`src/rtl/wb_pkg.sv`:
```
`default_nettype none
// ============================================================================
// Module   : wb_pkg
// Purpose  : Shared encodings for the writeback stage: write-data source
//            select, load funct3 codes, default data width and a helper
//            that flags misaligned loads.
// Revision : 1.0 - initial release
// ============================================================================
package wb_pkg;

  localparam int WB_XLEN = 64;

  // Write-data source select
  localparam logic [1:0] WB_SEL_ALU  = 2'd0;
  localparam logic [1:0] WB_SEL_LOAD = 2'd1;
  localparam logic [1:0] WB_SEL_PC4  = 2'd2;
  localparam logic [1:0] WB_SEL_NONE = 2'd3;

  // Load funct3 encodings
  localparam logic [2:0] LD_B  = 3'b000;
  localparam logic [2:0] LD_H  = 3'b001;
  localparam logic [2:0] LD_W  = 3'b010;
  localparam logic [2:0] LD_D  = 3'b011;
  localparam logic [2:0] LD_BU = 3'b100;
  localparam logic [2:0] LD_HU = 3'b101;
  localparam logic [2:0] LD_WU = 3'b110;

  // True when the access width does not divide the byte offset
  function automatic logic ld_misaligned(input logic [2:0] funct3,
                                         input logic [2:0] addr_lo);
    logic r;
    r = 1'b0;
    case (funct3)
      LD_H, LD_HU: r = addr_lo[0];
      LD_W, LD_WU: r = |addr_lo[1:0];
      LD_D:        r = |addr_lo;
      default:     r = 1'b0;
    endcase
    return r;
  endfunction

endpackage
`default_nettype wire

```
`src/rtl/wb_load_ext.sv`:
```
`default_nettype none
// ============================================================================
// Module   : wb_load_ext
// Purpose  : Combinational load extraction: shifts the aligned doubleword
//            down by the byte offset, then sign/zero extends the selected
//            width. Reserved funct3 yields zero.
// Revision : 1.0 - initial release
// ============================================================================
module wb_load_ext
  import wb_pkg::*;
#(
  parameter int XLEN = WB_XLEN
) (
  input  logic [2:0]      funct3_i,
  input  logic [2:0]      addr_lo_i,
  input  logic [XLEN-1:0] raw_i,
  output logic [XLEN-1:0] data_o
);

  logic [XLEN-1:0] w_shifted;

  assign w_shifted = raw_i >> {addr_lo_i, 3'b000};

  // Select width and extension mode from funct3
  always_comb begin
    data_o = '0;
    case (funct3_i)
      LD_B:    data_o = {{(XLEN-8){w_shifted[7]}},   w_shifted[7:0]};
      LD_H:    data_o = {{(XLEN-16){w_shifted[15]}}, w_shifted[15:0]};
      LD_W:    data_o = {{(XLEN-32){w_shifted[31]}}, w_shifted[31:0]};
      LD_D:    data_o = w_shifted;
      LD_BU:   data_o = {{(XLEN-8){1'b0}},  w_shifted[7:0]};
      LD_HU:   data_o = {{(XLEN-16){1'b0}}, w_shifted[15:0]};
      LD_WU:   data_o = {{(XLEN-32){1'b0}}, w_shifted[31:0]};
      default: data_o = '0;
    endcase
  end

endmodule
`default_nettype wire

```
`src/rtl/wb_stage.sv`:
```
`default_nettype none
// ============================================================================
// Module   : wb_stage
// Purpose  : RV64 writeback stage. Drives the register-file write port from
//            either the in-order MEM pipeline (priority) or a 2-entry buffer
//            of mul/div results. A buffered result that waits STARVE_MAX
//            cycles forces a one-cycle pipeline stall to drain.
// Options  : WB_LOAD_MISALIGN_EN - adds ld_misalign_o and suppresses writes
//            of misaligned loads.
// Revision : 1.0 - initial release
// ============================================================================
module wb_stage
  import wb_pkg::*;
#(
  parameter int XLEN       = WB_XLEN,
  parameter int STARVE_MAX = 8
) (
  input  logic            clk_i,
  input  logic            rst_i,
  input  logic            mem_valid_i,
  input  logic [4:0]      mem_rd_i,
  input  logic [1:0]      mem_wb_sel_i,
  input  logic [XLEN-1:0] mem_alu_res_i,
  input  logic [XLEN-1:0] mem_pc4_i,
  input  logic [XLEN-1:0] mem_ld_data_i,
  input  logic [2:0]      mem_funct3_i,
  input  logic [2:0]      mem_addr_lo_i,
  input  logic            md_valid_i,
  output logic            md_ready_o,
  input  logic [4:0]      md_rd_i,
  input  logic [XLEN-1:0] md_result_i,
  output logic            stall_o,
`ifdef WB_LOAD_MISALIGN_EN
  output logic            ld_misalign_o,
`endif
  output logic            we_o,
  output logic [4:0]      rd_o,
  output logic [XLEN-1:0] wd_o
);

  localparam logic [3:0] c_starve_max = 4'(STARVE_MAX);

  logic [XLEN-1:0] w_ld_val;
  logic [XLEN-1:0] w_pipe_wd;
  logic            w_mem_wr;
  logic            w_pw;
  logic            w_push;
  logic            w_pop;

  logic            r_we;
  logic [4:0]      r_rd;
  logic [XLEN-1:0] r_wd;
  logic [4:0]      r_buf_rd   [2];
  logic [XLEN-1:0] r_buf_data [2];
  logic            r_head;
  logic            r_tail;
  logic [1:0]      r_count;
  logic [3:0]      r_starve;
  logic            r_ready_en;

  wb_load_ext #(.XLEN(XLEN)) u_load_ext (
    .funct3_i  (mem_funct3_i),
    .addr_lo_i (mem_addr_lo_i),
    .raw_i     (mem_ld_data_i),
    .data_o    (w_ld_val)
  );

  // Forced drain depends only on registered state
  assign stall_o    = (r_count != 2'd0) && (r_starve == c_starve_max);
  assign md_ready_o = r_ready_en && (r_count != 2'd2);
  assign we_o       = r_we;
  assign rd_o       = r_rd;
  assign wd_o       = r_wd;

  assign w_mem_wr = mem_valid_i && (mem_wb_sel_i != WB_SEL_NONE) &&
                    (mem_rd_i != 5'd0) && !stall_o;

`ifdef WB_LOAD_MISALIGN_EN
  logic w_ld_mis;
  logic r_misalign;

  assign w_ld_mis = mem_valid_i && !stall_o && (mem_wb_sel_i == WB_SEL_LOAD) &&
                    ld_misaligned(mem_funct3_i, mem_addr_lo_i);
  assign w_pw          = w_mem_wr && !w_ld_mis;
  assign ld_misalign_o = r_misalign;

  // Flag pulse lines up with the suppressed write slot
  always_ff @(posedge clk_i or negedge rst_i) begin
    if (!rst_i) r_misalign <= 1'b0;
    else        r_misalign <= w_ld_mis;
  end
`else
  assign w_pw = w_mem_wr;
`endif

  // x0 results are accepted from the mul/div unit but never stored
  assign w_push = md_valid_i && md_ready_o && (md_rd_i != 5'd0);
  assign w_pop  = !w_pw && (r_count != 2'd0);

  // Pipeline write-data source select
  always_comb begin
    w_pipe_wd = mem_alu_res_i;
    case (mem_wb_sel_i)
      WB_SEL_LOAD: w_pipe_wd = w_ld_val;
      WB_SEL_PC4:  w_pipe_wd = mem_pc4_i;
      default:     w_pipe_wd = mem_alu_res_i;
    endcase
  end

  // Register-file write port: pipeline first, then buffer head
  always_ff @(posedge clk_i or negedge rst_i) begin
    if (!rst_i) begin
      r_we <= 1'b0;
      r_rd <= 5'd0;
      r_wd <= '0;
    end else if (w_pw) begin
      r_we <= 1'b1;
      r_rd <= mem_rd_i;
      r_wd <= w_pipe_wd;
    end else if (w_pop) begin
      r_we <= 1'b1;
      r_rd <= r_buf_rd[r_head];
      r_wd <= r_buf_data[r_head];
    end else begin
      r_we <= 1'b0;
    end
  end

  // Mul/div result FIFO; a push lands before it can be popped
  always_ff @(posedge clk_i or negedge rst_i) begin
    if (!rst_i) begin
      r_head     <= 1'b0;
      r_tail     <= 1'b0;
      r_count    <= 2'd0;
      r_ready_en <= 1'b0;
      for (int i = 0; i < 2; i++) begin
        r_buf_rd[i]   <= 5'd0;
        r_buf_data[i] <= '0;
      end
    end else begin
      r_ready_en <= 1'b1;
      if (w_push) begin
        r_buf_rd[r_tail]   <= md_rd_i;
        r_buf_data[r_tail] <= md_result_i;
        r_tail             <= ~r_tail;
      end
      if (w_pop) r_head <= ~r_head;
      case ({w_push, w_pop})
        2'b10:   r_count <= r_count + 2'd1;
        2'b01:   r_count <= r_count - 2'd1;
        default: r_count <= r_count;
      endcase
    end
  end

  // Starvation counter: counts cycles the head is bypassed by the pipeline
  always_ff @(posedge clk_i or negedge rst_i) begin
    if (!rst_i) begin
      r_starve <= 4'd0;
    end else if (w_pop) begin
      r_starve <= 4'd0;
    end else if (w_pw && (r_count != 2'd0) && (r_starve != c_starve_max)) begin
      r_starve <= r_starve + 4'd1;
    end
  end

endmodule
`default_nettype wire
```
`config.mk`:
```
export PLATFORM = asap7
export DESIGN_NAME = wb_stage
export DESIGN_NICKNAME = d
export VERILOG_FILES = /design/src/rtl/wb_pkg.sv /design/src/rtl/wb_load_ext.sv /design/src/rtl/wb_stage.sv
export SDC_FILE = /design/constraint.sdc
export NUM_CORES = 1
export LEC_CHECK = 0
export ABC_AREA = 1
export ABC_CLOCK_PERIOD_IN_PS = 555
export BUFFER_PORTS_ARGS = -buffer_cell BUFx4_ASAP7_75t_R
export CAP_MARGIN = 20
export CELL_PAD_IN_SITES_DETAIL_PLACEMENT = 1
export CELL_PAD_IN_SITES_GLOBAL_PLACEMENT = 2
export CORE_MARGIN = 1.2
export CORE_UTILIZATION = 39
export CORNER = TC
export DETAILED_ROUTE_END_ITERATION = 7
export MAX_ROUTING_LAYER = M5
export PLACE_DENSITY_LB_ADDON = 0.1
export SETUP_SLACK_MARGIN = 2.0
export SLEW_MARGIN = 10
export SYNTH_ARGS = -nofsm -noshare
export SYNTH_HDL_FRONTEND = slang
export SYNTH_HIERARCHICAL = 1
export SYNTH_MINIMUM_KEEP_SIZE = 0
export SYNTH_SLANG_ARGS = --single-unit
```
`constraint.sdc`:
```
# times in ps, capacitances in fF
create_clock -name clk_i -period 555 [get_ports clk_i]
set_clock_uncertainty 15 [all_clocks]
set_input_delay 111 -clock clk_i [delete_from_list [all_inputs] [get_ports clk_i]]
set_output_delay 111 -clock clk_i [all_outputs]
set_load 5 [all_outputs]
```
==> results of run 1 <==
-- sequential cells by signal, indices dropped and copies added, names as in the netlist --
register    cells
we_o            1
r_tail          1
r_starve        4
r_buf_rd       10
rd_o            5
r_head          1
r_ready_en      1
r_buf_data    128
wd_o           64
r_count         2
-- cells in the mapped netlist, drive strengths merged --
| library cell | n |
|---|---|
| AOI21 | 26 |
| XOR2 | 3 |
| BUF | 145 |
| NAND2 | 112 |
| AO31 | 1 |
| AND3 | 67 |
| NOR3 | 1 |
| XNOR2 | 1 |
| AOI211 | 1 |
| NAND3 | 34 |
| OR4 | 3 |
| NOR2 | 191 |
| TIEHI | 1 |
| OA21 | 61 |
| AO21 | 286 |
| AND2 | 147 |
| OA211 | 3 |
| DFFASRHQN | 217 |
| OAI21 | 155 |
| OR3 | 70 |
| OR2 | 7 |
| INV | 184 |
| AOI22 | 47 |
| OAI22 | 39 |
| AND4 | 2 |
-- layout by cell type (no fill, tap or decap), types with 47 or more instances in the layout --
cell and n:
TIEHIx1 218, AND2x2 146, OA21x2 61, AND3x1 67
OAI21x1 155, NOR2x1 190, AO21x1 286, OR3x1 70
DFFASRHQNx1 217, INVx1 177, NAND2x1 105, BUFx4 348
AOI22x1 47
-- stage by stage --
stage	utilization	hold slack [ps]
after global placement	0.468	42.5
after detailed placement	0.468	42.6
after CTS	0.478	23.3
after floorplan	-	40.8
final	0.479	10.3
after global routing	0.479	3.32
-- layout make-up --
class	instances	area [sq um]	area share
flip-flops and latches	217	82.3	0.294
clock inverters	2	0.262	0.000938
multi-input cells	1257	128	0.459
inverters	184	8.19	0.0293
repair buffers	387	40.2	0.144
well taps	178	5.19	0.0186
tie cells	218	9.54	0.0341
clock buffers	23	5.70	0.0204
-- worst max-delay path, delay by kind of cell, from the launching register on --
kind                   cells  cell delay (ps)
buffers and inverters      2               54
DFF                        1               87
and+or+nand+nor            3              113
-- layer usage --
layer | vias up | GRT usage | share of wire
M1 | 6691 | - | -
M2 | 10500 | 0.304 | 0.41
M3 | 1025 | 0.237 | 0.46
M4 | 205 | 0.0413 | 0.10
M5 | 0 | 0.0215 | 0.031
M6 | 0 | - | 0
M7 | - | - | 0
-- cell families (layout without fill, tap and decap cells) --
logic type	Yosys count	count (layout)	share of synthesized area
simple gates	634	634	0.268
buf+inv	329	596	0.0905
other cells	1	218	0.000189
xor+xnor	4	4	0.00277
compound gates	619	619	0.283
flops	217	217	0.355
-- worst max path at each step --
stage,start,endpoint,slack (ps)
floorplan,mem_addr_lo_i[0],wd_o[39],135
detailed placement,mem_addr_lo_i[0],wd_o[27],60
finish,r_count[0],stall_o,78
global placement,mem_addr_lo_i[0],wd_o[27],67
global route,r_count[0],stall_o,63
CTS,r_count[0],stall_o,79
-- power by group through the flow --
| stage | Sequential [mW] | Combinational (mW) | Clock, mW |
|---|---|---|---|
| finish | 0.965 | 1.55 | 0.388 |
| global route | 0.980 | 1.62 | 0.406 |
| CTS | 0.967 | 1.56 | 0.392 |
| detailed placement | 0.976 | 1.55 | 0 |
| global placement | 0.969 | 1.54 | 0 |
| floorplan | 0.945 | 1.22 | 0 |
==> results.json, run 1 <==
{
  "internal-power_mw": 1.76,
  "final_cell_count_no_fill": 2466,
  "post-cts-setup-buffer-count": 0,
  "cts.clk_slew.worst_paths_ps": 15,
  "endpoint_kind": "output port",
  "finalSetupViolCount": 0,
  "drv_cap": 0,
  "worst-slew-pin-transition_ps": 250,
  "critPathMaxFanout": 29,
  "cellLeakagePower_nw": 200,
  "clockBufferDepth": 3,
  "die_area_sq_um": 717,
  "slew_viol_final": 0,
  "postSynthCellCount": 1804,
  "final_area_sq_um": 280,
  "vdd_drop_max_uv": 3530,
  "wl_m2_um": 3090,
  "maxSlewHeadroom": 0.218,
  "io_pins": 350,
  "p_sw_mw": 1.15,
  "hold_class": "in2async",
  "ys_ff_latch": 217,
  "dr_wl_m3_um": 3430,
  "power.density_mw_per_mm2": 10400,
  "clk_latency_ps": 85,
  "cts_buffers": 15,
  "grt_pass1_vias": 17100,
  "dpl_worst_slack_ps": 59.7,
  "syn_area_per_cell_sq_um": 0.128,
  "htree_num_levels": 1,
  "vias_per_cell": 7.47,
  "postRouteWirelength_um": 7540,
  "wl_m4_um": 777,
  "cts.sinks": 217,
  "gp_congestion": 0.681,
  "pwr-share-clk": 0.134,
  "rows": 89,
  "pwr-share-seq": 0.332,
  "clockRootBuffer": "BUFx8",
  "fmax_ghz": 2.10,
  "cp_slowest_cell": "DFFASRHQNx1",
  "worst_path_largest_cell_delay_ps": 87,
  "wl_per_cell_um": 3.06,
  "firstDrtPassIters": 4,
  "die_y_um": 26.8,
  "portBuffers": 349,
  "start_util": 0.397,
  "ys_seq_area_frac": 0.355,
  "grt_use_total": 0.161,
  "antenna_cells": 0,
  "grt_max_degree": 99,
  "die_w_um": 26.8,
  "synth_top_area_frac": 0.355,
  "crit-reg2reg-launch": "r_count[0]",
  "p_comb_frac": 0.534,
  "synthToLayoutAreaGrowth_pct": 20.7,
  "worstPathCellList": "AND2x4 -> NOR2x2 -> NAND2x2 -> INVx1 -> BUFx4",
  "core_area_sq_um": 584,
  "path_class": "reg2out",
  "rrSetupSlack_ps": 135,
  "critical_path.startpoint_type": "register",
  "grt_overflow": 0,
  "place_hpwl_um": 5730,
  "fin_crit_sh": 0.859,
  "finalHoldViolations": 0,
  "rsz0062_at_grt": "no",
  "fin_crit_ps": 477,
  "drtAntennaViolNets": 0,
  "tns_ps": 0,
  "switching_share": 0.396,
  "yosysTopAreaCell": "DFFASRHQNx1",
  "arrival_ps": 351,
  "cp.required_ps": 429,
  "final_nets": 2558,
  "fin_ws_ps": 78.2,
  "drive_gt1_frac": 0.296,
  "cts_tree": "done",
  "vias": 18400,
  "place_inst": 2440,
  "status": "completed",
  "synth_area_leaders": "DFFASRHQNx1 (35%), AO21x1 (11%), OAI21x1 (7.8%)",
  "dpl_cell_area_sq_um": 273,
  "fill_cells": 3946,
  "synth_area_sq_um": 232,
  "r2r_cells": 7,
  "drt_iter0_drc": 413,
  "yosysWarnings": 33,
  "cts_hold_buf": 0,
  "ys_types": 36,
  "drc": 0,
  "cts_resized": 0,
  "worstReg2RegEnd": "wd_o[31]",
  "grt_pass1_wl_um": 10800,
  "power_mw": 2.91
}
Power figures use the tool's default switching activity.
==> inputs of run 2 (changes only) <==
--- a/config.mk
+++ b/config.mk
@@ -6,7 +6,7 @@
 export NUM_CORES = 1
 export LEC_CHECK = 0
 export ABC_AREA = 1
-export ABC_CLOCK_PERIOD_IN_PS = 555
+export ABC_CLOCK_PERIOD_IN_PS = 560
 export BUFFER_PORTS_ARGS = -buffer_cell BUFx4_ASAP7_75t_R
 export CAP_MARGIN = 20
 export CELL_PAD_IN_SITES_DETAIL_PLACEMENT = 1
==> constraint.sdc (replaced) <==
# times in ps, capacitances in fF
create_clock -name clk_i -period 560 [get_ports clk_i]
set_clock_uncertainty 15 [all_clocks]
set_input_delay 112 -clock clk_i [delete_from_list [all_inputs] [get_ports clk_i]]
set_output_delay 112 -clock clk_i [all_outputs]
set_load 5 [all_outputs]
==> results.json, run 2 (synthesis results as in run 1) <==
{
  "portBuffers": 349,
  "die_area_sq_um": 717,
  "vias": 18600,
  "cts.clk_slew.worst_paths_ps": 16,
  "clk_latency_ps": 87,
  "grt_overflow": 0,
  "cts_hold_buf": 0,
  "gp_congestion": 0.683,
  "grt_pass1_vias": 17100,
  "fin_util": 0.479,
  "critical_path.startpoint_type": "register",
  "tns_ps": 0,
  "dpl_worst_slack_ps": 39.2,
  "final_area_sq_um": 280,
  "rows": 89,
  "cts_tree": "done",
  "dpl_cell_area_sq_um": 274,
  "endpoint_kind": "output port",
  "die_w_um": 26.8,
  "grt_use_total": 0.162,
  "cts.sinks": 217,
  "largest_register_ff_count": 128,
  "clockRootBuffer": "BUFx8",
  "cp.required_ps": 433,
  "final_nets": 2559,
  "clockBufferDepth": 3,
  "firstDrtPassIters": 4,
  "vias_per_cell": 7.55,
  "core_area_sq_um": 584,
  "fin_ws_ps": 86.0,
  "drc": 0,
  "grt_pass1_wl_um": 10900,
  "cts_buffers": 15,
  "hold_class": "in2async",
  "arrival_ps": 347,
  "wl_per_cell_um": 3.09,
  "worstReg2RegEnd": "wd_o[18]",
  "post-cts-setup-buffer-count": 0,
  "die_y_um": 26.8,
  "crit-reg2reg-launch": "r_count[0]",
  "grt_max_degree": 111,
  "top_register": "r_buf_data",
  "critPathMaxFanout": 28,
  "rsz0062_at_grt": "no",
  "slew_viol_final": 0,
  "fill_cells": 3984,
  "fin_crit_ps": 474,
  "finalHoldViolations": 0,
  "htree_num_levels": 1,
  "synthToLayoutAreaGrowth_pct": 20.7,
  "cts_resized": 0,
  "postRouteWirelength_um": 7620,
  "start_util": 0.397,
  "final_cell_mix": "BUFx4 (348), AO21x1 (286), TIEHIx1 (218)",
  "fmax_ghz": 2.11,
  "fin_crit_sh": 0.846,
  "status": "completed",
  "place_inst": 2442,
  "finalSetupViolCount": 0,
  "holdWs_ps": 6.29,
  "antenna_cells": 0,
  "rrSetupSlack_ps": 174,
  "maxSlewHeadroom": 0.234,
  "worst-slew-pin-transition_ps": 245,
  "place_hpwl_um": 5780,
  "cellLeakagePower_nw": 200,
  "vdd_drop_max_uv": 4240,
  "mostFrequentLayoutCell": "BUFx4",
  "power_mw": 2.87,
  "r2r_cells": 7,
  "power.density_mw_per_mm2": 10300,
  "drv_cap": 0,
  "drtAntennaViolNets": 0,
  "io_pins": 350,
  "final_cell_count_no_fill": 2468,
  "drive_gt1_frac": 0.297,
  "path_class": "reg2out",
  "drt_iter0_drc": 434
}
-- run 2: changes by cell type in the layout (fill, tap and decap cells not counted) --
cell | previous run | this run
BUFx2 | 1 | 4
BUFx24 | 1 | 0
BUFx3 | 26 | 23
BUFx6f | 9 | 14
BUFx8 | 9 | 5
CKINVDCx10 | 0 | 1
INVx5 | 1 | 3
INVx6 | 1 | 0
-- run 2: power breakdown --
group	internal [mW]	leakage, nW	switching, mW
sequential	0.786	37.4	0.168
combinational	0.741	154	0.803
clock	0.198	8.63	0.177
-- run 2: worst max-delay path by stage --
stage	from	endpoint	slack (ps)	cells past startpoint
after detailed placement	mem_addr_lo_i[0]	wd_o[32]	39	13
after global placement	mem_addr_lo_i[0]	wd_o[32]	45	13
final	r_count[0]	stall_o	86	6
after CTS	r_count[0]	stall_o	85	6
after floorplan	mem_addr_lo_i[0]	wd_o[39]	139	14
after global routing	r_count[0]	stall_o	73	6
-- run 2: critical path, cell delays in order (launching register included) --
cell and delay, ps:
DFFASRHQNx1 86, AND2x4 41, NOR2x2 15, NAND2x2 16, BUFx3 46, INVx1 15, BUFx4 33
-- run 2: area by class of cell --
class	count	area, sq um	area share
tie	218	9.54	0.0341
timing repair buffer	388	40.2	0.144
sequential	217	82.3	0.294
multi-input combinational	1257	128	0.459
inverter	184	8.19	0.0293
clock buffer	22	5.22	0.0187
tap	178	5.19	0.0186
clock inverter	4	0.700	0.00250
-- run 2: per-layer routing --
layer	share of wire	GRT usage	vias up	wire, um
M4	0.10	0.0426	210	786
M2	0.41	0.304	10600	3100
M3	0.45	0.237	1113	3450
M1	-	-	6693	-
M5	0.037	0.0245	0	279
M7	0	-	-	0
M6	0	-	0	0
==> inputs of run 3 (changes only) <==
--- a/config.mk
+++ b/config.mk
@@ -6,13 +6,13 @@
 export NUM_CORES = 1
 export LEC_CHECK = 0
 export ABC_AREA = 1
-export ABC_CLOCK_PERIOD_IN_PS = 560
+export ABC_CLOCK_PERIOD_IN_PS = 400
 export BUFFER_PORTS_ARGS = -buffer_cell BUFx4_ASAP7_75t_R
 export CAP_MARGIN = 20
 export CELL_PAD_IN_SITES_DETAIL_PLACEMENT = 1
 export CELL_PAD_IN_SITES_GLOBAL_PLACEMENT = 2
 export CORE_MARGIN = 1.2
-export CORE_UTILIZATION = 39
+export CORE_UTILIZATION = 33
 export CORNER = TC
 export DETAILED_ROUTE_END_ITERATION = 7
 export MAX_ROUTING_LAYER = M5
==> constraint.sdc (replaced) <==
# times in ps, capacitances in fF
create_clock -name clk_i -period 400 [get_ports clk_i]
set_clock_uncertainty 15 [all_clocks]
set_input_delay 80 -clock clk_i [delete_from_list [all_inputs] [get_ports clk_i]]
set_output_delay 80 -clock clk_i [all_outputs]
set_load 5 [all_outputs]
==> results.json, run 3 (synthesis results as in run 1) <==
{
  "status": "completed",
  "tns_ps": 0,
  "fmax_ghz": 2.65,
  "pwr-share-clk": 0.133,
  "antenna_cells": 0,
  "dpl_cell_area_sq_um": 283,
  "cts_resized": 0,
  "synthToLayoutAreaGrowth_pct": 25.3,
  "wl_m4_um": 795,
  "path_class": "reg2out",
  "worst-slew-pin-transition_ps": 234,
  "place_hpwl_um": 6220,
  "rrSetupSlack_ps": 36,
  "final_nets": 2641,
  "internal-power_mw": 2.46,
  "grt_max_degree": 102,
  "cts_buffers": 15,
  "rows": 97,
  "die_y_um": 28.9,
  "switching_share": 0.398,
  "critical_path.startpoint_type": "register",
  "wl_per_cell_um": 3.06,
  "holdPathEnd": "r_buf_data[4]",
  "io_pins": 350,
  "die_area_sq_um": 835,
  "cts_tree": "done",
  "endpoint_kind": "output port",
  "slew_viol_final": 0,
  "finalHoldViolations": 0,
  "dr_wl_m3_um": 3590,
  "critPathLaunch": "r_count[1]",
  "grt_pass1_vias": 17500,
  "drv_cap": 0,
  "drive_gt1_frac": 0.321,
  "clockBufferDepth": 3,
  "power.density_mw_per_mm2": 14100,
  "power_mw": 4.09,
  "largest_register_ff_count": 128,
  "crit-reg2reg-launch": "r_count[1]",
  "wl_m2_um": 3380,
  "portBuffers": 349,
  "maxSlewHeadroom": 0.268,
  "grt_use_total": 0.146,
  "arrival_ps": 283,
  "fin_crit_sh": 0.945,
  "r2r_cells": 7,
  "postRouteWirelength_um": 8010,
  "worstPathCellList": "AND2x4 -> NOR2x2 -> NAND2x2 -> INVx1 -> BUFx4",
  "fin_ws_ps": 22.0,
  "finalSetupViolCount": 0,
  "p_comb_frac": 0.540,
  "cellLeakagePower_nw": 215,
  "drtAntennaViolNets": 0,
  "critPathBufInv": 2,
  "clk_latency_ps": 87,
  "start_util": 0.335,
  "rsz0062_at_grt": "no",
  "die_w_um": 28.9,
  "drc": 0,
  "hold_depth": 2,
  "worst_path_largest_cell_delay_ps": 68,
  "pwr-share-seq": 0.327,
  "mostFrequentLayoutCell": "BUFx4",
  "cp_slowest_cell": "DFFASRHQNx1",
  "clockRootBuffer": "BUFx8",
  "critPathTopFamily": "simple AND/OR/NAND/NOR gates",
  "holdCritStartpoint": "md_result_i[4]",
  "fin_util": 0.420,
  "p_sw_mw": 1.63,
  "top_register": "r_buf_data",
  "drt_iter0_drc": 418,
  "gp_congestion": 0.658,
  "final_cell_mix": "BUFx4 (348), AO21x1 (286), TIEHIx1 (218)",
  "critPathMaxFanout": 10,
  "dpl_worst_slack_ps": -10.8,
  "htree_num_levels": 1,
  "vdd_drop_max_uv": 5720,
  "vias_per_cell": 7.22,
  "cts.sinks": 217,
  "hold_class": "in2reg",
  "final_area_sq_um": 290,
  "grt_pass1_wl_um": 11400,
  "grt_overflow": 0,
  "worstReg2RegEnd": "r_buf_data[38]",
  "firstDrtPassIters": 4,
  "core_area_sq_um": 692,
  "cp.required_ps": 305,
  "cts.clk_slew.worst_paths_ps": 17,
  "fin_crit_ps": 378,
  "vias": 18900
}
run 3: how the worst max path moves through the flow:
stage	endpoint	slack (ps)	depth (start not counted)
6_report	stall_o	22	5
5_1_grt	stall_o	5	5
4_1_cts	stall_o	17	5
3_5_place_dp	wd_o[4]	-11	11
3_3_place_gp	wd_o[4]	-7	12
2_1_floorplan	wd_o[39]	11	14
run 3: timing repair:
item	CTS	global route
setup endpoints to repair	1	0
hold endpoints to repair	37	14
setup buffers	1	0
hold buffers	3	8
run 3: area by class of cell:
type / count / area (sq um)
clock inverter: 3 / 0.539
sequential: 217 / 82.3
fill: 4423 / 401
tie: 218 / 9.54
tap: 243 / 7.09
timing repair buffer: 470 / 48.7
multi-input combinational: 1257 / 128
inverter: 184 / 8.19
clock buffer: 22 / 5.55
run 3: power groups by stage:
stage | sequential [mW] | clock (mW) | combinational, mW
6_report | 1.34 | 0.542 | 2.21
2_1_floorplan | 1.31 | 0 | 1.70
5_1_grt | 1.36 | 0.570 | 2.31
4_1_cts | 1.34 | 0.549 | 2.22
3_3_place_gp | 1.35 | 0 | 2.20
3_5_place_dp | 1.35 | 0 | 2.21
run 3: through the flow:
stage               hold WS (ps)  cells
CTS                         1.38   2606
floorplan                   40.8   2021
detailed placement          42.4   2577
finish                      5.65   2614
global placement            42.4   2577
global route               0.995   2614
run 3: routing by layer:
metal	share of wire	track usage	vias to the layer above
M1	-	-	6853
M2	0.42	0.279	10800
M3	0.45	0.212	1032
M4	0.099	0.0389	199
M5	0.031	0.0200	0
M6	0	-	0
M7	0	-	-
